Note: the PDK is modified. The flow below ran on ASAP7 with modified .lib files, in which the cells' delays, pin capacitances and power were randomly rescaled. The results are therefore not those of the original ASAP7. The other PDK files (.lef, .gds, wire RC) are unchanged.

==> src/rtl/updown_seq_ctrl.sv <==
// Command-driven sequencer for a small up/down counter: accepts move-to-target
// or clear commands and drives counter reset/enable/direction one step at a time.
module updown_seq_ctrl #(
    parameter int WIDTH   = 3,
    parameter int DWELL_W = 4
) (
    input  logic               clk,
    input  logic               rst,
    input  logic               cmd_valid,
    output logic               cmd_ready,
    input  logic [WIDTH-1:0]   cmd_target,
    input  logic [DWELL_W-1:0] cmd_dwell,
    input  logic               cmd_clear,
    input  logic               abort,
    output logic               cnt_rst,
    output logic               cnt_step,
    output logic               cnt_dir,
    output logic [WIDTH-1:0]   pos,
    output logic               busy,
    output logic               done
);

    typedef enum logic [2:0] {
        IDLE  = 3'd0,
        CLEAR = 3'd1,
        STEP  = 3'd2,
        WAIT  = 3'd3,
        DONE  = 3'd4
    } state_t;

    localparam logic [DWELL_W-1:0] DWELL_ONE  = 1;
    localparam logic [DWELL_W-1:0] DWELL_ZERO = 0;

    state_t             state;
    state_t             state_nxt;
    logic [WIDTH-1:0]   target;
    logic [DWELL_W-1:0] dwell;
    logic [DWELL_W-1:0] dwell_cnt;
    logic               dir_q;
    logic               accept;
    logic               step_up;
    logic [WIDTH-1:0]   pos_stepped;

    // Never wraps: target is always strictly on the step_up side of pos in STEP.
    function automatic logic [WIDTH-1:0] step_pos(input logic [WIDTH-1:0] p, input logic up);
        return up ? p + 1'b1 : p - 1'b1;
    endfunction

    assign accept      = cmd_valid && (state == IDLE);
    assign step_up     = target > pos;
    assign pos_stepped = step_pos(pos, step_up);

    always_ff @(posedge clk or posedge rst) begin
        if (rst) begin
            state <= IDLE;
        end else begin
            state <= state_nxt;
        end
    end

    always_comb begin
        state_nxt = state;
        case (state)
            IDLE: begin
                if (accept) begin
                    if (cmd_clear)
                        state_nxt = CLEAR;
                    else if (cmd_target == pos)
                        state_nxt = DONE;
                    else
                        state_nxt = STEP;
                end
            end
            CLEAR: state_nxt = DONE;
            STEP: begin
                if (pos_stepped == target)
                    state_nxt = DONE;
                else if (dwell == DWELL_ZERO)
                    state_nxt = STEP;
                else
                    state_nxt = WAIT;
            end
            WAIT: begin
                if (dwell_cnt <= DWELL_ONE)
                    state_nxt = STEP;
            end
            DONE:    state_nxt = IDLE;
            default: state_nxt = IDLE;
        endcase
        if (abort && state != IDLE)
            state_nxt = IDLE;
    end

    // Abort suppresses every strobe in the cycle it is seen; cnt_dir holds otherwise.
    always_comb begin
        cmd_ready = (state == IDLE);
        busy      = (state != IDLE);
        cnt_rst   = 1'b0;
        cnt_step  = 1'b0;
        cnt_dir   = dir_q;
        done      = 1'b0;
        case (state)
            CLEAR: cnt_rst = !abort;
            STEP: begin
                cnt_step = !abort;
                if (!abort)
                    cnt_dir = step_up;
            end
            DONE:    done = !abort;
            default: ;
        endcase
    end

    always_ff @(posedge clk or posedge rst) begin
        if (rst) begin
            pos       <= '0;
            target    <= '0;
            dwell     <= '0;
            dwell_cnt <= '0;
            dir_q     <= 1'b0;
        end else begin
            case (state)
                IDLE: begin
                    if (accept && !cmd_clear) begin
                        target <= cmd_target;
                        dwell  <= cmd_dwell;
                    end
                end
                CLEAR: begin
                    if (!abort)
                        pos <= '0;
                end
                STEP: begin
                    if (!abort) begin
                        pos       <= pos_stepped;
                        dir_q     <= step_up;
                        dwell_cnt <= dwell;
                    end
                end
                WAIT: begin
                    if (!abort)
                        dwell_cnt <= dwell_cnt - 1'b1;
                end
                default: ;
            endcase
        end
    end

endmodule

==> config.mk <==
export PLATFORM = asap7
export DESIGN_NAME = updown_seq_ctrl
export DESIGN_NICKNAME = d
export VERILOG_FILES = /design/src/rtl/updown_seq_ctrl.sv
export SDC_FILE = /design/constraint.sdc
export NUM_CORES = 1
export LEC_CHECK = 0
export BC_NLDM_LIB_FILES = /design/modified/asap7sc7p5t_AO_RVT_FF_nldm_211120.lib /design/modified/asap7sc7p5t_INVBUF_RVT_FF_nldm_220122.lib /design/modified/asap7sc7p5t_OA_RVT_FF_nldm_211120.lib /design/modified/asap7sc7p5t_SIMPLE_RVT_FF_nldm_211120.lib /design/modified/asap7sc7p5t_SEQ_RVT_FF_nldm_220123.lib
export BUFFER_PORTS_ARGS = -buffer_cell BUFx2_ASAP7_75t_R
export CAP_MARGIN = 5
export CORE_ASPECT_RATIO = 0.5
export CORE_MARGIN = 1.2
export CORE_UTILIZATION = 50
export CORNER = BC
export DETAILED_ROUTE_END_ITERATION = 7
export GPL_TIMING_DRIVEN = 0
export PLACE_DENSITY_LB_ADDON = 0.08
export SETUP_SLACK_MARGIN = 50.0
export SYNTH_ARGS = -nofsm -noshare
export SYNTH_HDL_FRONTEND = slang
export SYNTH_SLANG_ARGS = --single-unit
==> constraint.sdc <==
# times in ps, capacitances in fF
create_clock -name clk -period 260 [get_ports clk]
set_clock_uncertainty 5 [all_clocks]
set_input_delay 52 -clock clk [delete_from_list [all_inputs] [get_ports clk]]
set_output_delay 52 -clock clk [all_outputs]
set_load 10 [all_outputs]
==> asap7_excerpts/config.mk <==
# Excerpt of asap7/config.mk
# The design's config.mk overrides what is set with ?=.
export DONT_USE_CELLS          = *x1p*_ASAP7* *xp*_ASAP7*
export DONT_USE_CELLS          += SDF* ICG*
export MIN_ROUTING_LAYER       ?= M2
export MIN_CLK_ROUTING_LAYER   ?= M4
export MAX_ROUTING_LAYER       ?= M7
==> asap7_excerpts/tech.lef <==
# Excerpt of asap7/lef/asap7_tech_1x_201209.lef
LAYER M1
  TYPE ROUTING ;
  DIRECTION VERTICAL ;
  PITCH 0.036 ;
  WIDTH 0.018 ;
END M1
LAYER M2
  TYPE ROUTING ;
  DIRECTION HORIZONTAL ;
  WIDTH 0.018 ;
  PITCH 0.045 0.036 ;
END M2
LAYER M3
  TYPE ROUTING ;
  DIRECTION VERTICAL ;
  PITCH 0.036 ;
  WIDTH 0.018 ;
END M3
LAYER M4
  TYPE ROUTING ;
  DIRECTION HORIZONTAL ;
  PITCH 0.048 ;
  WIDTH 0.024 ;
END M4
LAYER M5
  TYPE ROUTING ;
  DIRECTION VERTICAL ;
  PITCH 0.048 ;
  WIDTH 0.024 ;
END M5
LAYER M6
  TYPE ROUTING ;
  DIRECTION HORIZONTAL ;
  PITCH 0.064 ;
  WIDTH 0.032 ;
END M6
LAYER M7
  TYPE ROUTING ;
  DIRECTION VERTICAL ;
  PITCH 0.064 ;
  WIDTH 0.032 ;
  TYPE ROUTING ;
  DIRECTION VERTICAL ;
END M7
# Excerpt of asap7/lef/asap7sc7p5t_28_R_1x_220121a.lef
SITE asap7sc7p5t
  CLASS CORE ;
  SIZE 0.054 BY 0.270 ;
END asap7sc7p5t
==> asap7_excerpts/setRC.tcl <==
# Excerpt of asap7/setRC.tcl
# Resistance in kohm and capacitance in fF, per um of wire. Final timing uses extracted values instead.
set_layer_rc -layer M2 -resistance 4.62311E-02 -capacitance 1.84542E-01
set_layer_rc -layer M3 -resistance 3.63251E-02 -capacitance 1.53955E-01
set_layer_rc -layer M4 -resistance 2.03083E-02 -capacitance 1.89434E-01
set_layer_rc -layer M5 -resistance 1.93005E-02 -capacitance 1.71593E-01
set_layer_rc -layer M6 -resistance 1.18619E-02 -capacitance 1.76146E-01
set_layer_rc -layer M7 -resistance 1.25311E-02 -capacitance 1.47030E-01
set_wire_rc -signal -resistance 3.23151E-02 -capacitance 1.73323E-01
set_wire_rc -clock -resistance 5.13971E-02 -capacitance 1.44549E-01
==> asap7_excerpts/modified/cells.lib <==
/* Modified .lib (not the original ASAP7 values) */
/* Excerpt of the modified library that the flow read. Cells: for some kinds of gate, the type with
   the most instances after synthesis of run 1. It also covers part of the worst setup path after
   synthesis of run 1. Delay tables are given for some arcs of that path, cut to the rows and
   columns near its slews and loads. Where several tables fit an arc's edges, the slowest sets its
   delay; tables that set no delay on this path are left out. Further tables are examples, with
   their first few index points only. All files have the units and conditions of the first. Other
   cells, attributes and tables are omitted. */
/* /design/modified/asap7sc7p5t_AO_RVT_FF_nldm_211120.lib (modified) */
library (asap7sc7p5t_AO_RVT_FF_nldm_211120) {
  delay_model : table_lookup;
  capacitive_load_unit (1,ff);
  leakage_power_unit : "1pW";
  time_unit : "1ps";
  voltage_unit : "1V";
  nom_voltage : 0.77;
  lu_table_template (delay_template_7x7_x1) {
    variable_1 : input_net_transition;
    variable_2 : total_output_net_capacitance;
  }
  cell (AO21x1_ASAP7_75t_R) {
    area : 0.08748;
    leakage_power () {
      value : 100.058;
    }
    pin (Y) {
      direction : output;
      function : "(A1 * A2) + (B)";
      max_capacitance : 46.08;
    }
    pin (A1) {
      direction : input;
      capacitance : 0.551807;
      rise_capacitance : 0.551807;
      fall_capacitance : 0.544321;
    }
    pin (A2) {
      direction : input;
      capacitance : 0.564414;
      rise_capacitance : 0.564414;
      fall_capacitance : 0.564261;
    }
    pin (B) {
      direction : input;
      capacitance : 0.564672;
      rise_capacitance : 0.557868;
      fall_capacitance : 0.564672;
    }
  }
  cell (AO32x1_ASAP7_75t_R) {
    area : 0.11664;
    pin (Y) {
      direction : output;
      function : "(A1 * A2 * A3) + (B1 * B2)";
      max_capacitance : 46.08;
      timing () {
        related_pin : "B1";
        timing_sense : positive_unate;
        timing_type : combinational;
        when : "(A1 * A2 * !A3 * B2)";
        cell_rise (delay_template_7x7_x1) {
          index_1 ("5, 10");
          index_2 ("0.72, 1.44");
          values ( \
            "14.308, 16.671", \
            "15.5747, 17.9329" \
          );
        }
      }
    }
    pin (A1) {
      direction : input;
      capacitance : 0.49478;
      rise_capacitance : 0.490419;
      fall_capacitance : 0.49478;
    }
    pin (A2) {
      direction : input;
      capacitance : 0.418066;
      rise_capacitance : 0.418066;
      fall_capacitance : 0.415085;
    }
    pin (A3) {
      direction : input;
      capacitance : 0.460529;
      rise_capacitance : 0.460529;
      fall_capacitance : 0.45731;
    }
    pin (B1) {
      direction : input;
      capacitance : 0.432459;
      rise_capacitance : 0.431792;
      fall_capacitance : 0.432459;
    }
    pin (B2) {
      direction : input;
      capacitance : 0.394349;
      rise_capacitance : 0.394349;
      fall_capacitance : 0.38978;
    }
  }
}
/* /design/modified/asap7sc7p5t_INVBUF_RVT_FF_nldm_220122.lib (modified) */
library (asap7sc7p5t_INVBUF_RVT_FF_nldm_211120) {
  lu_table_template (delay_template_7x7_x1) {
    variable_1 : input_net_transition;
    variable_2 : total_output_net_capacitance;
  }
  cell (BUFx2_ASAP7_75t_R) {
    area : 0.0729;
    leakage_power () {
      value : 108.723;
    }
    pin (Y) {
      direction : output;
      function : "A";
      max_capacitance : 92.16;
      timing () {
        related_pin : "A";
        timing_sense : positive_unate;
        timing_type : combinational;
        cell_rise (delay_template_7x7_x1) {
          index_1 ("5, 10, 20");
          index_2 ("1.44, 2.88, 5.76");
          values ( \
            "9.62475, 11.3593, 14.4352", \
            "10.7812, 12.5114, 15.5891", \
            "12.8308, 14.5502, 17.62" \
          );
        }
      }
    }
    pin (A) {
      direction : input;
      capacitance : 0.611665;
      rise_capacitance : 0.611665;
      fall_capacitance : 0.611308;
    }
  }
  cell (INVx1_ASAP7_75t_R) {
    area : 0.04374;
    leakage_power () {
      value : 22.5052;
    }
    pin (Y) {
      direction : output;
      function : "!A";
      max_capacitance : 46.08;
      timing () {
        related_pin : "A";
        timing_sense : negative_unate;
        timing_type : combinational;
        cell_rise (delay_template_7x7_x1) {
          index_1 ("5, 10");
          index_2 ("0.72, 1.44, 2.88");
          values ( \
            "4.47881, 6.18182, 9.51658", \
            "5.75337, 7.632, 10.9517" \
          );
        }
      }
    }
    pin (A) {
      direction : input;
      capacitance : 0.581159;
      rise_capacitance : 0.581126;
      fall_capacitance : 0.581159;
    }
  }
}
/* /design/modified/asap7sc7p5t_OA_RVT_FF_nldm_211120.lib (modified) */
library (asap7sc7p5t_OA_RVT_FF_nldm_211120) {
  lu_table_template (delay_template_7x7_x1) {
    variable_1 : input_net_transition;
    variable_2 : total_output_net_capacitance;
  }
  power_lut_template (power_template_7x7_x1) {
    variable_1 : input_transition_time;
    variable_2 : total_output_net_capacitance;
  }
  cell (OA211x2_ASAP7_75t_R) {
    area : 0.11664;
    pin (Y) {
      direction : output;
      function : "(A1 * B * C) + (A2 * B * C)";
      max_capacitance : 92.16;
      timing () {
        related_pin : "B";
        timing_sense : positive_unate;
        timing_type : combinational;
        when : "(A1 * A2 * C)";
        cell_fall (delay_template_7x7_x1) {
          index_1 ("40, 80");
          index_2 ("1.44, 2.88");
          values ( \
            "37.9871, 40.8915", \
            "49.6568, 52.7853" \
          );
        }
      }
    }
    pin (A1) {
      direction : input;
      capacitance : 0.611518;
      rise_capacitance : 0.606402;
      fall_capacitance : 0.611518;
    }
    pin (A2) {
      direction : input;
      capacitance : 0.644573;
      rise_capacitance : 0.644176;
      fall_capacitance : 0.644573;
    }
    pin (B) {
      direction : input;
      capacitance : 0.493829;
      rise_capacitance : 0.493829;
      fall_capacitance : 0.486229;
    }
    pin (C) {
      direction : input;
      capacitance : 0.505405;
      rise_capacitance : 0.505405;
      fall_capacitance : 0.49623;
    }
  }
  cell (OA21x2_ASAP7_75t_R) {
    area : 0.10206;
    leakage_power () {
      value : 86.4269;
    }
    pin (Y) {
      direction : output;
      function : "(A1 * B) + (A2 * B)";
      max_capacitance : 92.16;
      internal_power () {
        related_pin : "B";
        when : "(!A1 * A2)";
        rise_power (power_template_7x7_x1) {
          index_1 ("5, 10, 20");
          index_2 ("1.44, 2.88, 5.76");
          values ( \
            "0.114972, 0.120293, 0.126222", \
            "0.111848, 0.116815, 0.12306", \
            "0.109329, 0.112884, 0.115074" \
          );
        }
      }
    }
    pin (A1) {
      direction : input;
      capacitance : 0.698743;
      rise_capacitance : 0.689436;
      fall_capacitance : 0.698743;
    }
    pin (A2) {
      direction : input;
      capacitance : 0.732794;
      rise_capacitance : 0.732794;
      fall_capacitance : 0.732716;
    }
    pin (B) {
      direction : input;
      capacitance : 0.719043;
      rise_capacitance : 0.719043;
      fall_capacitance : 0.711055;
    }
  }
}
/* /design/modified/asap7sc7p5t_SIMPLE_RVT_FF_nldm_211120.lib (modified) */
library (asap7sc7p5t_SIMPLE_RVT_FF_nldm_250407) {
  lu_table_template (delay_template_7x7) {
    variable_1 : input_net_transition;
    variable_2 : total_output_net_capacitance;
  }
  power_lut_template (power_template_7x7) {
    variable_1 : input_transition_time;
    variable_2 : total_output_net_capacitance;
  }
  cell (AND2x2_ASAP7_75t_R) {
    area : 0.08748;
    cell_leakage_power : 98.7007;
    leakage_power () {
      value : 98.7007;
    }
    pin (Y) {
      direction : output;
      function : "(A * B)";
      max_capacitance : 92.16;
      timing () {
        related_pin : "A";
        timing_sense : positive_unate;
        timing_type : combinational;
        cell_rise (delay_template_7x7) {
          index_1 ("5, 10");
          index_2 ("1.44, 2.88");
          values ( \
            "9.67547, 11.3322", \
            "10.3213, 11.9764" \
          );
        }
      }
    }
    pin (A) {
      direction : input;
      capacitance : 0.554216;
      rise_capacitance : 0.554216;
      fall_capacitance : 0.543151;
    }
    pin (B) {
      direction : input;
      capacitance : 0.565471;
      rise_capacitance : 0.564616;
      fall_capacitance : 0.565471;
    }
  }
  cell (FAx1_ASAP7_75t_R) {
    area : 0.20412;
    cell_leakage_power : 151.247;
    leakage_power () {
      value : 151.247;
    }
    pin (CON) {
      direction : output;
      function : "(!A * !B) + (!A * !CI) + (!B * !CI)";
      max_capacitance : 46.08;
    }
    pin (SN) {
      direction : output;
      function : "(A * B * !CI) + (A * !B * CI) + (!A * B * CI) + (!A * !B * !CI)";
      max_capacitance : 46.08;
    }
    pin (A) {
      direction : input;
      capacitance : 2.4928;
      rise_capacitance : 2.4928;
      fall_capacitance : 2.49051;
    }
    pin (B) {
      direction : input;
      capacitance : 2.73522;
      rise_capacitance : 2.73123;
      fall_capacitance : 2.73522;
    }
    pin (CI) {
      direction : input;
      capacitance : 2.01457;
      rise_capacitance : 2.01183;
      fall_capacitance : 2.01457;
    }
  }
  cell (MAJx2_ASAP7_75t_R) {
    area : 0.13122;
    pin (Y) {
      direction : output;
      function : "(A * B) + (A * C) + (B * C)";
      max_capacitance : 92.16;
      timing () {
        related_pin : "C";
        timing_sense : positive_unate;
        timing_type : combinational;
        when : "(!A * B)";
        cell_fall (delay_template_7x7) {
          index_1 ("5, 10");
          index_2 ("1.44, 2.88");
          values ( \
            "14.609, 16.5179", \
            "15.6245, 17.5316" \
          );
        }
      }
    }
    pin (A) {
      direction : input;
      capacitance : 0.805309;
      rise_capacitance : 0.805309;
      fall_capacitance : 0.804935;
    }
    pin (B) {
      direction : input;
      capacitance : 1.52585;
      rise_capacitance : 1.51237;
      fall_capacitance : 1.52585;
    }
    pin (C) {
      direction : input;
      capacitance : 1.31401;
      rise_capacitance : 1.3109;
      fall_capacitance : 1.31401;
    }
  }
  cell (NAND2x1_ASAP7_75t_R) {
    area : 0.08748;
    cell_leakage_power : 102.232;
    leakage_power () {
      value : 102.232;
    }
    pin (Y) {
      direction : output;
      function : "(!A) + (!B)";
      max_capacitance : 46.08;
      timing () {
        related_pin : "A";
        timing_sense : negative_unate;
        timing_type : combinational;
        cell_rise (delay_template_7x7) {
          index_1 ("5, 10, 20");
          index_2 ("0.72, 1.44, 2.88");
          values ( \
            "5.81621, 7.3179, 10.237", \
            "7.04549, 8.55615, 11.4951", \
            "9.22072, 11.0182, 14.073" \
          );
        }
      }
      internal_power () {
        related_pin : "B";
        rise_power (power_template_7x7) {
          index_1 ("5, 10, 20");
          index_2 ("0.72, 1.44, 2.88");
          values ( \
            "0.253812, 0.277499, 0.299171", \
            "0.231492, 0.252042, 0.275945", \
            "0.223601, 0.235895, 0.252388" \
          );
        }
      }
    }
    pin (A) {
      direction : input;
      capacitance : 1.3703;
      rise_capacitance : 1.3703;
      fall_capacitance : 1.32754;
    }
    pin (B) {
      direction : input;
      capacitance : 1.3723;
      rise_capacitance : 1.37025;
      fall_capacitance : 1.3723;
    }
  }
  cell (NOR2x1_ASAP7_75t_R) {
    area : 0.08748;
    cell_leakage_power : 70.1855;
    leakage_power () {
      value : 70.1855;
    }
    pin (Y) {
      direction : output;
      function : "(!A * !B)";
      max_capacitance : 46.08;
      timing () {
        related_pin : "A";
        timing_sense : negative_unate;
        timing_type : combinational;
        cell_rise (delay_template_7x7) {
          index_1 ("5, 10, 20");
          index_2 ("0.72, 1.44");
          values ( \
            "5.35426, 6.84497", \
            "6.316, 7.85429", \
            "7.55503, 9.38909" \
          );
        }
      }
    }
    pin (A) {
      direction : input;
      capacitance : 1.24196;
      rise_capacitance : 1.20013;
      fall_capacitance : 1.24196;
    }
    pin (B) {
      direction : input;
      capacitance : 1.25878;
      rise_capacitance : 1.25878;
      fall_capacitance : 1.25654;
    }
  }
  cell (OR2x2_ASAP7_75t_R) {
    area : 0.08748;
    pin (Y) {
      direction : output;
      function : "(A) + (B)";
      max_capacitance : 92.16;
      timing () {
        related_pin : "B";
        timing_sense : positive_unate;
        timing_type : combinational;
        cell_fall (delay_template_7x7) {
          index_1 ("10, 20");
          index_2 ("1.44, 2.88");
          values ( \
            "14.5269, 16.5372", \
            "17.0108, 19.0099" \
          );
        }
      }
    }
    pin (A) {
      direction : input;
      capacitance : 0.493742;
      rise_capacitance : 0.482899;
      fall_capacitance : 0.493742;
    }
    pin (B) {
      direction : input;
      capacitance : 0.491956;
      rise_capacitance : 0.491956;
      fall_capacitance : 0.491465;
    }
  }
  cell (OR3x1_ASAP7_75t_R) {
    area : 0.08748;
    cell_leakage_power : 56.0612;
    leakage_power () {
      value : 56.0612;
    }
    pin (Y) {
      direction : output;
      function : "(A) + (B) + (C)";
      max_capacitance : 46.08;
    }
    pin (A) {
      direction : input;
      capacitance : 0.562178;
      rise_capacitance : 0.562178;
      fall_capacitance : 0.561122;
    }
    pin (B) {
      direction : input;
      capacitance : 0.527341;
      rise_capacitance : 0.517256;
      fall_capacitance : 0.527341;
    }
    pin (C) {
      direction : input;
      capacitance : 0.55579;
      rise_capacitance : 0.54452;
      fall_capacitance : 0.55579;
    }
  }
  cell (TIEHIx1_ASAP7_75t_R) {
    area : 0.04374;
    cell_leakage_power : 0.968628;
    leakage_power () {
      value : 0.968628;
    }
    pin (H) {
      direction : output;
      function : "1";
    }
  }
  cell (XNOR2x2_ASAP7_75t_R) {
    area : 0.16038;
    cell_leakage_power : 126.579;
    leakage_power () {
      value : 126.579;
    }
    pin (Y) {
      direction : output;
      function : "(A * B) + (!A * !B)";
      max_capacitance : 92.16;
    }
    pin (A) {
      direction : input;
      capacitance : 1.09306;
      rise_capacitance : 1.08659;
      fall_capacitance : 1.09306;
    }
    pin (B) {
      direction : input;
      capacitance : 1.02448;
      rise_capacitance : 1.02448;
      fall_capacitance : 0.927399;
    }
  }
  cell (XOR2x2_ASAP7_75t_R) {
    area : 0.16038;
    pin (Y) {
      direction : output;
      function : "(A * !B) + (!A * B)";
      max_capacitance : 92.16;
      timing () {
        related_pin : "B";
        timing_sense : non_unate;
        timing_type : combinational;
        cell_rise (delay_template_7x7) {
          index_1 ("20, 40");
          index_2 ("1.44, 2.88");
          values ( \
            "22.6818, 24.7806", \
            "26.2249, 28.3142" \
          );
        }
      }
    }
    pin (A) {
      direction : input;
      capacitance : 1.00578;
      rise_capacitance : 0.927906;
      fall_capacitance : 1.00578;
    }
    pin (B) {
      direction : input;
      capacitance : 1.09256;
      rise_capacitance : 1.09256;
      fall_capacitance : 1.08595;
    }
  }
}
/* /design/modified/asap7sc7p5t_SEQ_RVT_FF_nldm_220123.lib (modified) */
library (asap7sc7p5t_SEQ_RVT_FF_nldm_220123) {
  lu_table_template (delay_template_7x7) {
    variable_1 : input_net_transition;
    variable_2 : total_output_net_capacitance;
  }
  power_lut_template (passive_power_template_7x1) {
    variable_1 : input_transition_time;
  }
  cell (DFFASRHQNx1_ASAP7_75t_R) {
    area : 0.37908;
    leakage_power () {
      value : 251.686;
    }
    pin (QN) {
      direction : output;
      function : "IQN";
      max_capacitance : 46.08;
      timing () {
        related_pin : "CLK";
        timing_sense : non_unate;
        timing_type : rising_edge;
        cell_fall (delay_template_7x7) {
          index_1 ("5, 10");
          index_2 ("2.88, 5.76, 11.52, 23.04");
          values ( \
            "47.2242, 56.9538, 72.645, 100.655", \
            "48.7774, 58.5041, 74.1947, 102.181" \
          );
        }
      }
    }
    pin (CLK) {
      direction : input;
      capacitance : 0.623908;
      rise_capacitance : 0.623908;
      fall_capacitance : 0.623668;
      internal_power () {
        when : "(!D * !RESETN * !SETN * !QN)";
        rise_power (passive_power_template_7x1) {
          index_1 ("5, 10, 20");
          values ( \
            "0.177285, 0.17472, 0.172235" \
          );
        }
      }
    }
    pin (D) {
      direction : input;
      capacitance : 0.773052;
      rise_capacitance : 0.773052;
      fall_capacitance : 0.769434;
    }
    pin (RESETN) {
      direction : input;
      capacitance : 0.995607;
      rise_capacitance : 0.995607;
      fall_capacitance : 0.992376;
    }
    pin (SETN) {
      direction : input;
      capacitance : 1.44393;
      rise_capacitance : 1.44102;
      fall_capacitance : 1.44393;
    }
    ff (IQN,IQNN) {
      clear : "!SETN";
      clocked_on : "CLK";
      next_state : "!D";
      preset : "!RESETN";
    }
  }
}
# results with the modified .lib
Word-level counts from Yosys, hierarchy flattened. Index checks and enable logic that the tools add are counted.

Word-level logic and storage cells: 56. Register bits after elaboration: 18. Input bits: 12. Output and inout port bits: 9.

Equality and inequality tests: 11. $lt $le $gt $ge: 2. Add/sub/neg operators: 3. Reduce and logical (&&, ||, !) cells: 14. Muxes and demuxes: 20.

Operators by type and width (number): 2-to-1 mux 3 bit (9); case mux 3 bit (4 select lines) (1); 2-to-1 mux 4 bit (2); case mux 4 bit (2 select lines) (1); equality test 3 x 2 -> 1 bit, second input constant (2); equality test 3 bit (2); 2-to-1 mux 1 bit (6); != test 2 bit, second input constant (3); case mux 3 bit (2 select lines) (1); AND reduction 3 bit (2); <= comparator 4 x 1 -> 1 bit, second input constant (1); logical NOT 4 bit (1); AND reduction 2 bit (2); nonzero test 2 bit (2); subtractor 4 x 1 -> 4 bit, second input constant (1); adder 3 x 1 -> 3 bit, second input constant (1); equality test 3 x 1 -> 1 bit, second input constant (1); equality test 3 bit, second input constant (1); greater-than comparator 3 bit (1); logical AND 1 bit (3); logical NOT 3 bit (1); != test 3 x 1 -> 1 bit, second input constant (1); != test 3 bit, second input constant (1); nonzero test 3 bit (1); 2 further kinds (3).

Logic depth before layout (Yosys ltp). Gate-level depths: netlist of run 1.

Depth after elaboration: 6. Gate-level depth with buffers: 10. Depth with buffers taken out: 10.

Least setup slack after synthesis of run 1. Ideal clock, no wire load.

Kind: reg-to-reg. Start: reg pos[0]. End: reg state[2]. Path buffers: 0. Data arrival time: 235.4 ps. Cell stages (with the launch flop): 10. Data required time: 240.3 ps. Library setup time: 14.7 ps. Clock period less this slack: 255.1 ps. Slack: 4.9 ps. Path through: DFFASRHQNx1 OA211x2 OR2x2 MAJx2 FAx1 XOR2x2 AND2x2 AND3x1 AO32x1 AND3x2.

Word-level cells in the longest chain between the ends: 6. Elaborated cells on any way between the ends: 12. Those cells by class: 2 x add/sub; 1 x order compare; 2 x eq/ne; 7 x mux.

RTL lines: start: declaration (RTL line 18) `output logic [WIDTH-1:0] pos,`; start signal: assignment (RTL line 135) `pos <= pos_stepped;`; subtractor 3 x 1 -> 3 bit, or another cell as far along (RTL line 46) `return up ? p + 1'b1 : p - 1'b1;`; 2-to-1 mux 3 bit (on tied branches) (RTL line 46, 68); equality test 3 bit / 2-to-1 mux 3 bit (equally long branches) (RTL line 76, 66); 2-to-1 mux 3 bit (on tied branches) (RTL line 76, 65); case mux 3 bit (4 select lines) (*) (RTL line 63) `case (state)`; 2-to-1 mux 3 bit (*) (RTL line 90) `if (abort && state != IDLE)`; end signal: assignment (RTL line 57) `state <= state_nxt;`; end: declaration (RTL line 34) `state_t state;`.

Every way passes the cells marked *; elsewhere a longest branch is shown, timed or not. The select of a mux whose other input is x is not followed. A chain may end at the register's enable or synchronous reset.

Worst setup path in the final report of run 1.
Start: reg target[0]. End: reg state[2].

Word-level cells in the longest chain between the ends: 6.

RTL lines: start: declaration (RTL line 36) `logic [WIDTH-1:0] target;`; start signal: assignment (RTL line 125) `target <= cmd_target;`; greater-than comparator 3 bit (RTL line 50) `assign step_up = target > pos;`; 2-to-1 mux 3 bit (RTL line 46); equality test 3 bit (*) (RTL line 76) `if (pos_stepped == target)`; 2-to-1 mux 3 bit (*) (RTL line 76); case mux 3 bit (4 select lines) (*) (RTL line 63); 2-to-1 mux 3 bit (*) (RTL line 90).

Every way passes the cells marked *; elsewhere a longest branch is shown, timed or not.

Use of the excerpt's cells after synthesis of run 1.
Cells by type: DFFASRHQNx1 (number 18, area 6.823 um^2); INVx1 (number 12, area 0.525 um^2); NAND2x1 (number 11, area 0.962 um^2); OA21x2 (number 10, area 1.021 um^2); AO21x1 (number 9, area 0.787 um^2); AND2x2 (number 6, area 0.525 um^2); NOR2x1 (number 5, area 0.437 um^2); AO32x1 (number 4, area 0.467 um^2); XNOR2x2 (number 3, area 0.481 um^2); XOR2x2 (number 3, area 0.481 um^2); OR3x1 (number 3, area 0.262 um^2); BUFx2 (number 3, area 0.219 um^2); FAx1 (number 1, area 0.204 um^2); MAJx2 (number 1, area 0.131 um^2); OA211x2 (number 1, area 0.117 um^2); OR2x2 (number 1, area 0.087 um^2); TIEHIx1 (number 1, area 0.044 um^2); other types (16) (number 29, area 3.339 um^2); total (number 121, area 16.913 um^2).

Cell delays on the worst setup path before layout of run 1. Ideal clock, no wire load.

Kind: reg-to-reg. Launch clock arrival: 0.0 ps.

Arc by arc: DFFASRHQNx1 (arc CLK -> QN, edge in and out rise -> fall, input slew 0.0 ps, fanout 6, load 6.13 fF, arc delay 56.4 ps, arrival at the output 56.4 ps); OA211x2 (arc B -> Y, edge in and out fall -> fall, input slew 42.6 ps, fanout 3, load 2.82 fF, arc delay 41.5 ps, arrival at the output 98.0 ps); OR2x2 (arc B -> Y, edge in and out fall -> fall, input slew 15.2 ps, fanout 2, load 2.00 fF, arc delay 16.6 ps, arrival at the output 114.5 ps); MAJx2 (arc C -> Y, edge in and out fall -> fall, input slew 7.8 ps, fanout 2, load 2.75 fF, arc delay 16.9 ps, arrival at the output 131.5 ps); FAx1 (arc CI -> CON, edge in and out fall -> rise, input slew 9.1 ps, fanout 2, load 2.65 fF, arc delay 18.7 ps, arrival at the output 150.1 ps); FAx1 (arc CON -> SN, edge in and out rise -> fall, input slew 38.0 ps, fanout 2, load 1.78 fF, arc delay 14.2 ps, arrival at the output 164.3 ps); XOR2x2 (arc B -> Y, edge in and out fall -> rise, input slew 28.6 ps, fanout 1, load 0.55 fF, arc delay 22.9 ps, arrival at the output 187.3 ps); AND2x2 (arc A -> Y, edge in and out rise -> rise, input slew 5.5 ps, fanout 2, load 2.00 fF, arc delay 10.4 ps, arrival at the output 197.7 ps); AND3x1 (arc C -> Y, edge in and out rise -> rise, input slew 6.6 ps, fanout 1, load 0.43 fF, arc delay 10.8 ps, arrival at the output 208.4 ps); AO32x1 (arc B1 -> Y, edge in and out rise -> rise, input slew 5.1 ps, fanout 1, load 0.60 fF, arc delay 13.9 ps, arrival at the output 222.4 ps); AND3x2 (arc B -> Y, edge in and out rise -> rise, input slew 8.0 ps, fanout 1, load 0.77 fF, arc delay 13.0 ps, arrival at the output 235.4 ps).

Data arrival time: 235.4 ps. Data required time: 240.3 ps. Slack: 4.9 ps.

# results with the modified .lib
==> flow_summary_export.csv, run 1 <==
group,metric,value,unit
status,status,"finished clean",
die,fp.dieW,10.6,um
synth,synthAdderAreaFrac,0.0198,
drt,viasPerCell,6.57,
worst_setup_path,crit_path_start_kind,"flop",
synth,ys_warn_count,1,
clock_tree,htreeDepth,1,
clock_tree,clock-sinks,18,
synth,synth_comb_area_leader,"compound AO/OA/AOI/OAI gates",
sta,rsz0062_at_grt,"true",
synth,ys_seq_elements,18,
grt,grt_pass1_wl,540,um
hold_path,min_to,"dwell[3]",
drt,ant_nets,0,
drt,firstDrtPassIters,2,
clock_tree,clockRootBuffer,"BUFx2",
sta,fin_setup_tns,0,ps
clock_tree,numCtsBuffers,3,
worst_setup_path,worstReg2RegStart,"target[0]",
sta,period_share,0.929,
grt,grt_max_degree,19,
sta,tightest_slew,118,ps
placement,place_area,20.0,um^2
drt,routedWlPerCell,1.64,um
synth,synthTopCellsByArea,"DFFASRHQNx1, OA21x2, NAND2x1, AO21x1, OAI21x1",
sta,setup_slack,18.5,ps
clock_tree,hold_buffers,0,
sta,hold_viol,0,
worst_setup_path,cp_data_required_time,269,ps
synth,synth.largest_area_cell,"DFFASRHQNx1",
pwr,ir_drop,7.27,mV
grt,use_m4,0.0277,
synth,synth_xor_area_frac,0.0672,
synth,synth-seq-area-share,0.403,
final_layout,antenna_cells,0,
die,rows,14,
grt,use_m3,0.120,
hold_path,holdPathStages,2,
worst_setup_path,end_kind,"flop",
final_layout,layout-drive-gt1-share,0.462,
sta,finalMaxSlewViolations,0,
placement,pre_cts_slack,-8.22,ps
placement,gp_congestion,0.539,
pwr,leakage,14.4,nW
die,coreArea,30.8,um^2
grt,first_global_vias,1221,
worst_setup_path,cp_max_fo,2,
final_layout,num-nets-final,196,
final_layout,design_area,22.4,um^2
sta,fmax,4140,MHz
drt,dr_total_vias,1380,
die,start_util,0.549,
sta,fin_crit,241,ps
run,max_cap_viol_count,0,
placement,dp_hpwl,229,um
worst_setup_path,reg2reg_to,"state[2]",
drt,routed_wl,345,um
worst_setup_path,ff2ff_setup_slack,19,ps
die,die_h,6.51,um
drt,post-route-drc-count,0,
synth,synth_top_area_frac,0.403,
synth,syn-cell-area,16.9,um^2
clock_tree,clock_latency,26,ps
drt,first_iter_violations,26,
final_layout,area_growth,32.3,%
synth,synth_compound_area_frac,0.240,
final_layout,post-route-util,0.726,
pwr,power_density,38300,nW/um^2
die,fp.dieArea,69.2,um^2
sta,maxSlewHeadroom,0.631,
die,floorplan.io_pins,21,
clock_tree,clk_pin_slew,21,ps
sta,setup_viol,0,
grt,grt_busiest_layer,"M2",
synth,syn_avg_cell_area,0.140,um^2
synth,synthCells,121,
worst_setup_path,worstRegToRegCells,11,
synth,synth.distinct_cells,33,
synth,synthSimpleGateAreaFrac,0.199,
hold_path,worstHoldStart,"cmd_dwell[3]",
final_layout,fillers,176,
worst_setup_path,critPathArrivalTime,251,ps
hold_path,hold_path.class,"in2reg",
grt,m2_usage,0.133,
pwr,power.total,0.857,mW
worst_setup_path,crit_type,"reg2reg",
grt,track_usage,0.0622,
grt,gr-total-overflow,0,
clock_tree,cts_tree,"done",
clock_tree,clock_path_buffers,2,
placement,io_buffer_count,20,
routing by layer:
metal  wire length, um  vias to the layer above  part of all wire
M5                  19                        0             0.055
M4                  39                       17              0.11
M6                   0                        0                 0
M7                   0                        -                 0
M3                 163                      102              0.47
M2                 123                      750              0.36
M1                   -                      511                 -
worst max-delay path by stage:
stage | to | slack [ps] | from
3_3_place_gp | state[2] | -5 | pos[0]
3_5_place_dp | state[2] | -8 | pos[0]
5_1_grt | state[2] | 13 | target[0]
2_1_floorplan | state[2] | 6 | pos[0]
6_report | state[2] | 19 | target[0]
4_1_cts | state[2] | 20 | target[0]
through the flow:
stage	cells	hold slack [ps]
finish	210	30.0
global route	210	29.1
CTS	203	29.7
detailed placement	186	37.3
global placement	186	36.9
floorplan	138	34.5
report_power, final:
part / internal (mW) / total (mW) / switching (mW) / leakage (nW)
Combinational: 0.289 / 0.652 / 0.363 / 11.3
Sequential: 0.0928 / 0.146 / 0.0535 / 2.82
Clock: 0.0195 / 0.0582 / 0.0387 / 0.272
critical path: stages, from the launching register on:
cell and delay, ps:
DFFASRHQNx1 48, INVx2 6, OA211x2 29, OR2x2 16
MAJx2 17, FAx1 30, BUFx3 12, XOR2x2 18
AND2x4 9, AND3x1 10, AO32x1 14, AND3x2 13
layout make-up:
cell class	instances	area, um^2	share of cell area
plain buffers	5	0.481	0.0215
clock buffers	4	0.335	0.0150
inverters	15	0.744	0.0332
multi-input cells	82	9.01	0.403
flip-flops and latches	18	6.82	0.305
well taps	28	0.816	0.0365
tie cells	18	0.787	0.0352
repair buffers	40	3.38	0.151
state kept, by name, summed over array words and instances, names as in the netlist:
name       count
dwell          4
dwell_cnt      4
pos            3
state          3
target         3
dir_q          1
cell usage in the layout, fill, tap and decap left out:
cell type    instances
AO221x2              1
OR4x1                1
NOR2x1               5
OR2x2                1
OA211x2              1
DFFASRHQNx1         18
XOR2x1               1
OA22x2               1
INVx4                1
MAJx2                1
NAND2x2              2
BUFx2               24
INVx2                3
AND2x2               5
AND3x1               5
BUFx6f               3
TIEHIx1             18
BUFx4f               3
INVx1               11
AOI22x1              1
AND4x1               3
NAND2x1             10
OAI22x1              2
OR3x1                3
AND2x4               1
OA21x2              10
XNOR2x2              3
AO32x1               4
BUFx3               19
AO21x1               9
XOR2x2               3
FAx1                 1
AND3x2               1
OA31x2               1
OAI21x1              6
timing repair:
| item | CTS | global route |
|---|---|---|
| setup endpoints to repair | 7 | 6 |
| pin swaps | 10 | 5 |
| resized for setup | 8 | 2 |
| setup buffers | 13 | 7 |
cell usage after synthesis:
master and number:
OA22x2 1, OA21x2 10, FAx1 1, AO32x1 4, AND4x1 3, INVx1 12, NAND2x1 11, INVx4 1
XOR2x1 1, AND3x1 5, OR4x1 1, TIEHIx1 1, BUFx3 1, NOR2x1 5, AOI22x1 1, BUFx4f 1
AND2x2 6, AND3x2 1, AO221x2 1, DFFASRHQNx1 18, INVx2 2, OA211x2 1, BUFx2 3, NAND2x2 1
OA31x2 1, XNOR2x2 3, XOR2x2 3, OAI21x1 6, OAI22x1 2, MAJx2 1, AO21x1 9, OR3x1 3
OR2x2 1
logic make-up after synthesis:
| group | Yosys count |
|---|---|
| compound gates | 36 |
| buf+inv | 20 |
| xor+xnor | 7 |
| other cells | 1 |
| fa+ha+maj | 2 |
| simple gates | 37 |
| flops | 18 |
Note: power is estimated with default switching activity, not from simulation.
==> run 2, diff against run 1 <==
PLACE_DENSITY_LB_ADDON = 0.3   (was 0.08)
# results with the modified .lib
==> run 2 against run 1 <==
Effect of this change: cell count up 0.48%; combinational power down 6.1%; non-clock buffer count up 2; register-to-register slack better by 3 ps; largest cell class unchanged; largest power group unchanged; count of clock-buffer cells in the layout down 1; routed wire length down 2.3%; via count down 5.2%; worst hold slack better by 1.3 ps; critical path depth down 1; final area down 0.26%; setup slack better by 3.3 ps.
==> flow_summary_export.csv, run 2 (synthesized netlist as in run 1, its figures left out) <==
group,metric,value,unit
grt,track_usage,0.0579,
die,coreArea,30.8,um^2
die,fp.dieArea,69.2,um^2
final_layout,fillers,150,
sta,rsz0062_at_grt,"true",
pwr,netSwitchingPower,0.437,mW
grt,gr-total-overflow,0,
grt,m2_usage,0.120,
drt,firstDrtPassIters,3,
placement,io_buffer_count,20,
final_layout,layout_commonest_cell,"BUFx2",
die,rows,14,
grt,first_global_vias,1243,
grt,grt_busiest_layer,"M2",
final_layout,antenna_cells,0,
placement,dp_hpwl,226,um
final_layout,post-route-util,0.724,
grt,grt_max_degree,19,
pwr,leakage,14.8,nW
die,die_h,6.51,um
final_layout,finalNonFillerCells,211,
sta,hold_viol,0,
drt,ant_nets,0,
sta,hold_ws,31.4,ps
grt,grt_pass1_wl,519,um
run,max_cap_viol_count,0,
grt,use_m3,0.117,
clock_tree,clockRootBuffer,"BUFx2",
worst_setup_path,critPathArrivalTime,247,ps
status,status,"finished clean",
final_layout,layout-drive-gt1-share,0.459,
drt,routed_wl,337,um
grt,use_m4,0.0235,
drt,viasPerCell,6.20,
drt,dr_total_vias,1308,
final_layout,area_growth,32.0,%
worst_setup_path,end_kind,"flop",
die,start_util,0.549,
clock_tree,numCtsBuffers,3,
pwr,power_density,36100,nW/um^2
pwr,p_comb_frac,0.759,
drt,routedWlPerCell,1.60,um
sta,fin_crit,238,ps
sta,setup_viol,0,
sta,finalMaxSlewViolations,0,
pwr,internal_power,0.369,mW
clock_tree,clock-sinks,18,
sta,fmax,4200,MHz
placement,place_inst,186,
sta,maxSlewHeadroom,0.630,
worst_setup_path,cp_max_fo,2,
clock_tree,clock_path_buffers,2,
final_layout,largestRegisters,"dwell x4, dwell_cnt x4",
clock_tree,htreeDepth,1,
worst_setup_path,crit_path_start_kind,"flop",
clock_tree,clock_latency,25,ps
pwr,ir_drop,8.28,mV
die,fp.dieW,10.6,um
drt,post-route-drc-count,0,
sta,period_share,0.916,
final_layout,final_cell_mix,"BUFx2, BUFx3, DFFASRHQNx1, TIEHIx1",
worst_setup_path,cp_data_required_time,269,ps
clock_tree,cts_tree,"done",
clock_tree,clk_pin_slew,19,ps
placement,gp_congestion,0.574,
clock_tree,hold_buffers,0,
pwr,power_frac_seq,0.182,
sta,tightest_slew,118,ps
pwr,pwr-share-clk,0.059,
hold_path,hold_path.class,"in2reg",
final_layout,num-nets-final,198,
pwr,switching_share,0.542,
die,floorplan.io_pins,21,
drt,first_iter_violations,27,
worst_setup_path,crit_type,"reg2reg",
## run 2: path summary, 6_finish.rpt
check                        startpoint      endpoint  slack (ps)  depth (start not counted)
min reg2reg                dwell_cnt[3]  dwell_cnt[3]          37                          1
max reg2reg                   target[0]      state[2]          22                         10
min in group asynchronous           rst      dwell[3]          41                          2
min                        cmd_dwell[3]      dwell[3]          31                          2
max in group asynchronous           rst        pos[2]         186                          2
max                           target[0]      state[2]          22                         10
## run 2: cell type report
cell class,count,area (um^2),share of cell area
Timing Repair Buffer,42,3.50,0.157
Clock buffer,3,0.219,0.00980
Inverter,15,0.744,0.0333
Multi-Input combinational cell,82,8.95,0.401
Tap cell,28,0.816,0.0366
Buffer,5,0.481,0.0216
Tie cell,18,0.787,0.0353
Sequential cell,18,6.82,0.306
## run 2: what timing repair did
item	in CTS	in global routing
pin swaps	9	1
resized for setup	3	5
setup endpoints to repair	7	6
endpoints found under the hold margin	0	0
setup buffers	10	12
## run 2: per-layer routing
| layer | up-vias | wire length, um |
|---|---|---|
| M7 | - | 0 |
| M6 | 0 | 0 |
| M5 | 0 | 19 |
| M4 | 18 | 33 |
| M3 | 85 | 169 |
| M2 | 691 | 115 |
| M1 | 514 | - |
## run 2: power by group through the flow
| stage | combinational [mW] | sequential (mW) | clock (mW) |
|---|---|---|---|
| 4_1_cts | 0.578 | 0.148 | 0.0486 |
| 5_1_grt | 0.635 | 0.149 | 0.0504 |
| 3_3_place_gp | 0.499 | 0.166 | 0 |
| 2_1_floorplan | 0.449 | 0.159 | 0 |
| 3_5_place_dp | 0.503 | 0.167 | 0 |
| 6_report | 0.612 | 0.147 | 0.0477 |
## run 2: through the flow
| stage | power [mW] | area, um^2 | worst slack [ps] | setup TNS [ps] |
|---|---|---|---|---|
| 6_report | 0.806 | 22.3 | 21.8 | 0 |
| 5_1_grt | 0.835 | 22.3 | 15.7 | 0 |
| 4_1_cts | 0.775 | 21.2 | 25.2 | 0 |
| 3_5_place_dp | 0.670 | 20.0 | -6.18 | -6.18 |
| 3_3_place_gp | 0.665 | 20.0 | -5.32 | -5.32 |
| 2_1_floorplan | 0.607 | 17.7 | 5.61 | 0 |
## run 2: worst max-delay path, stage by stage (launching register included)
cell         delay [ps]
DFFASRHQNx1          48
INVx2                 6
OA211x2              27
OR2x2                16
MAJx2                19
FAx1                 33
XOR2x2               24
AND2x4                9
AND3x1               11
AO32x1               14
AND3x2               13
==> run 3, diff against run 2 <==
CORE_UTILIZATION = 51   (was 50)
# results with the modified .lib
==> run 3 against run 2 <==
Effect of this change: final area down 1.7%; register-to-register slack worse by 3 ps; worst hold slack worse by 0.11 ps; largest power group unchanged; critical path depth grew 1.
==> flow_summary_export.csv, run 3 (synthesized netlist as in run 1, its figures left out) <==
group,metric,value,unit
clock_tree,clock-sinks,18,
pwr,power_density,36300,nW/um^2
sta,maxSlewHeadroom,0.621,
die,die_h,6.47,um
grt,use_m3,0.126,
drt,ant_nets,0,
worst_setup_path,max_stage_delay,48,ps
placement,dp_hpwl,234,um
final_layout,area_growth,29.7,%
die,start_util,0.552,
sta,fmax,4140,MHz
grt,track_usage,0.0632,
drt,firstDrtPassIters,4,
placement,pre_cts_slack,-6.56,ps
drt,first_iter_violations,19,
clock_tree,clock_path_buffers,2,
drt,routedWlPerCell,1.61,um
pwr,power.total,0.796,mW
sta,fin_crit,241,ps
grt,use_m4,0.0288,
grt,grt_max_degree,19,
run,max_cap_viol_count,0,
placement,io_buffer_count,20,
final_layout,final_cell_mix,"BUFx2, DFFASRHQNx1, TIEHIx1",
worst_setup_path,crit_path_start_kind,"flop",
final_layout,design_area,21.9,um^2
die,fp.dieArea,68.2,um^2
sta,hold_viol,0,
clock_tree,htreeDepth,1,
worst_setup_path,cp_data_required_time,270,ps
status,status,"finished clean",
clock_tree,cts_tree,"done",
sta,setup_slack,18.7,ps
die,fp.dieW,10.5,um
die,floorplan.io_pins,21,
die,coreArea,30.6,um^2
worst_setup_path,cp_cell_sequence,"INVx2, OA211x2, OR2x2, MAJx2, FAx1, BUFx3, XOR2x2, AND2x4, AND3x1, AO32x1, AND3x2",
grt,gr-total-overflow,0,
drt,routed_wl,332,um
placement,gp_congestion,0.557,
sta,setup_viol,0,
clock_tree,clock_latency,26,ps
grt,m2_usage,0.131,
sta,hold_ws,31.3,ps
grt,grt_pass1_wl,552,um
clock_tree,clockRootBuffer,"BUFx2",
worst_setup_path,crit_path_top_delay_cell,"DFFASRHQNx1",
pwr,ir_drop,8.21,mV
clock_tree,numCtsBuffers,3,
sta,rsz0062_at_grt,"true",
placement,place_area,20.0,um^2
hold_path,hold_path.class,"in2reg",
worst_setup_path,critPathArrivalTime,251,ps
drt,dr_total_vias,1340,
sta,tightest_slew,121,ps
grt,grt_busiest_layer,"M2",
die,rows,14,
worst_setup_path,end_kind,"flop",
final_layout,antenna_cells,0,
clock_tree,clk_pin_slew,19,ps
worst_setup_path,crit_type,"reg2reg",
sta,period_share,0.928,
final_layout,layout_commonest_cell,"BUFx2",
worst_setup_path,cp_max_fo,2,
final_layout,num-nets-final,193,
drt,viasPerCell,6.50,
drt,post-route-drc-count,0,
sta,finalMaxSlewViolations,0,
grt,first_global_vias,1258,
pwr,leakage,14.1,nW
final_layout,layout-drive-gt1-share,0.444,
final_layout,fillers,155,
final_layout,largestRegisters,"dwell x4, dwell_cnt x4",
[run 3: cell types whose count changed in the layout (fill, tap and decap cells not counted)]
cell | before | now
BUFx3 | 22 | 16
BUFx6f | 2 | 3
[run 3: critical path: cells and delay by family, from the launching register on]
| kind | cells | cell delay, ps |
|---|---|---|
| flops | 1 | 48 |
| simple gates | 4 | 49 |
| fa+ha+maj | 2 | 48 |
| xor+xnor | 1 | 19 |
| buf+inv | 2 | 19 |
| compound gates | 2 | 42 |
[run 3: layout make-up]
class                           instances  area, um^2  share of cell area
Inverter                               15       0.744              0.0339
Sequential cell                        18        6.82               0.311
Multi-Input combinational cell         82        8.95               0.408
Buffer                                  5       0.481              0.0219
Tap cell                               28       0.816              0.0372
Timing Repair Buffer                   37        3.12               0.142
Clock buffer                            3       0.219             0.00997
Tie cell                               18       0.787              0.0359
[run 3: final timing paths]
kind                               from      endpoint  slack [ps]  depth (start not counted)
min in group asynchronous           rst      dwell[3]          42                          2
hold / removal             cmd_dwell[0]      dwell[0]          31                          2
max in group asynchronous           rst         dir_q         186                          2
setup / recovery              target[0]      state[2]          19                         11
hold reg to reg            dwell_cnt[3]  dwell_cnt[3]          37                          1
setup reg to reg              target[0]      state[2]          19                         11
[run 3: power by group]
group,switching (mW),leakage [nW],total [mW],internal (mW)
combinational,0.343,11.1,0.602,0.258
clock,0.0367,0.163,0.0491,0.0124
sequential,0.0524,2.82,0.145,0.0929
[run 3: routing by layer]
layer  vias up  part of all wire  routed length, um
M1         505                 -                  -
M2         729              0.35                116
M6           0                 0                  0
M4          27             0.096                 32
M7           -                 0                  0
M3          79              0.49                163
M5           0             0.060                 20
[run 3: what timing repair did]
action / in CTS / in global routing
endpoints found under the setup margin: 7 / 6
setup buffers: 13 / 4
pin swaps: 10 / 1
hold buffers: 0 / 0
cloned: 0 / 0
gates resized for setup: 7 / 2
[run 3: stage by stage]
stage / TNS, ps / instances / utilization
2_1_floorplan: 0 / 138 / -
3_3_place_gp: -5.59 / 186 / 0.653
3_5_place_dp: -6.56 / 186 / 0.653
4_1_cts: 0 / 202 / 0.702
5_1_grt: 0 / 206 / 0.717
6_report: 0 / 206 / 0.717
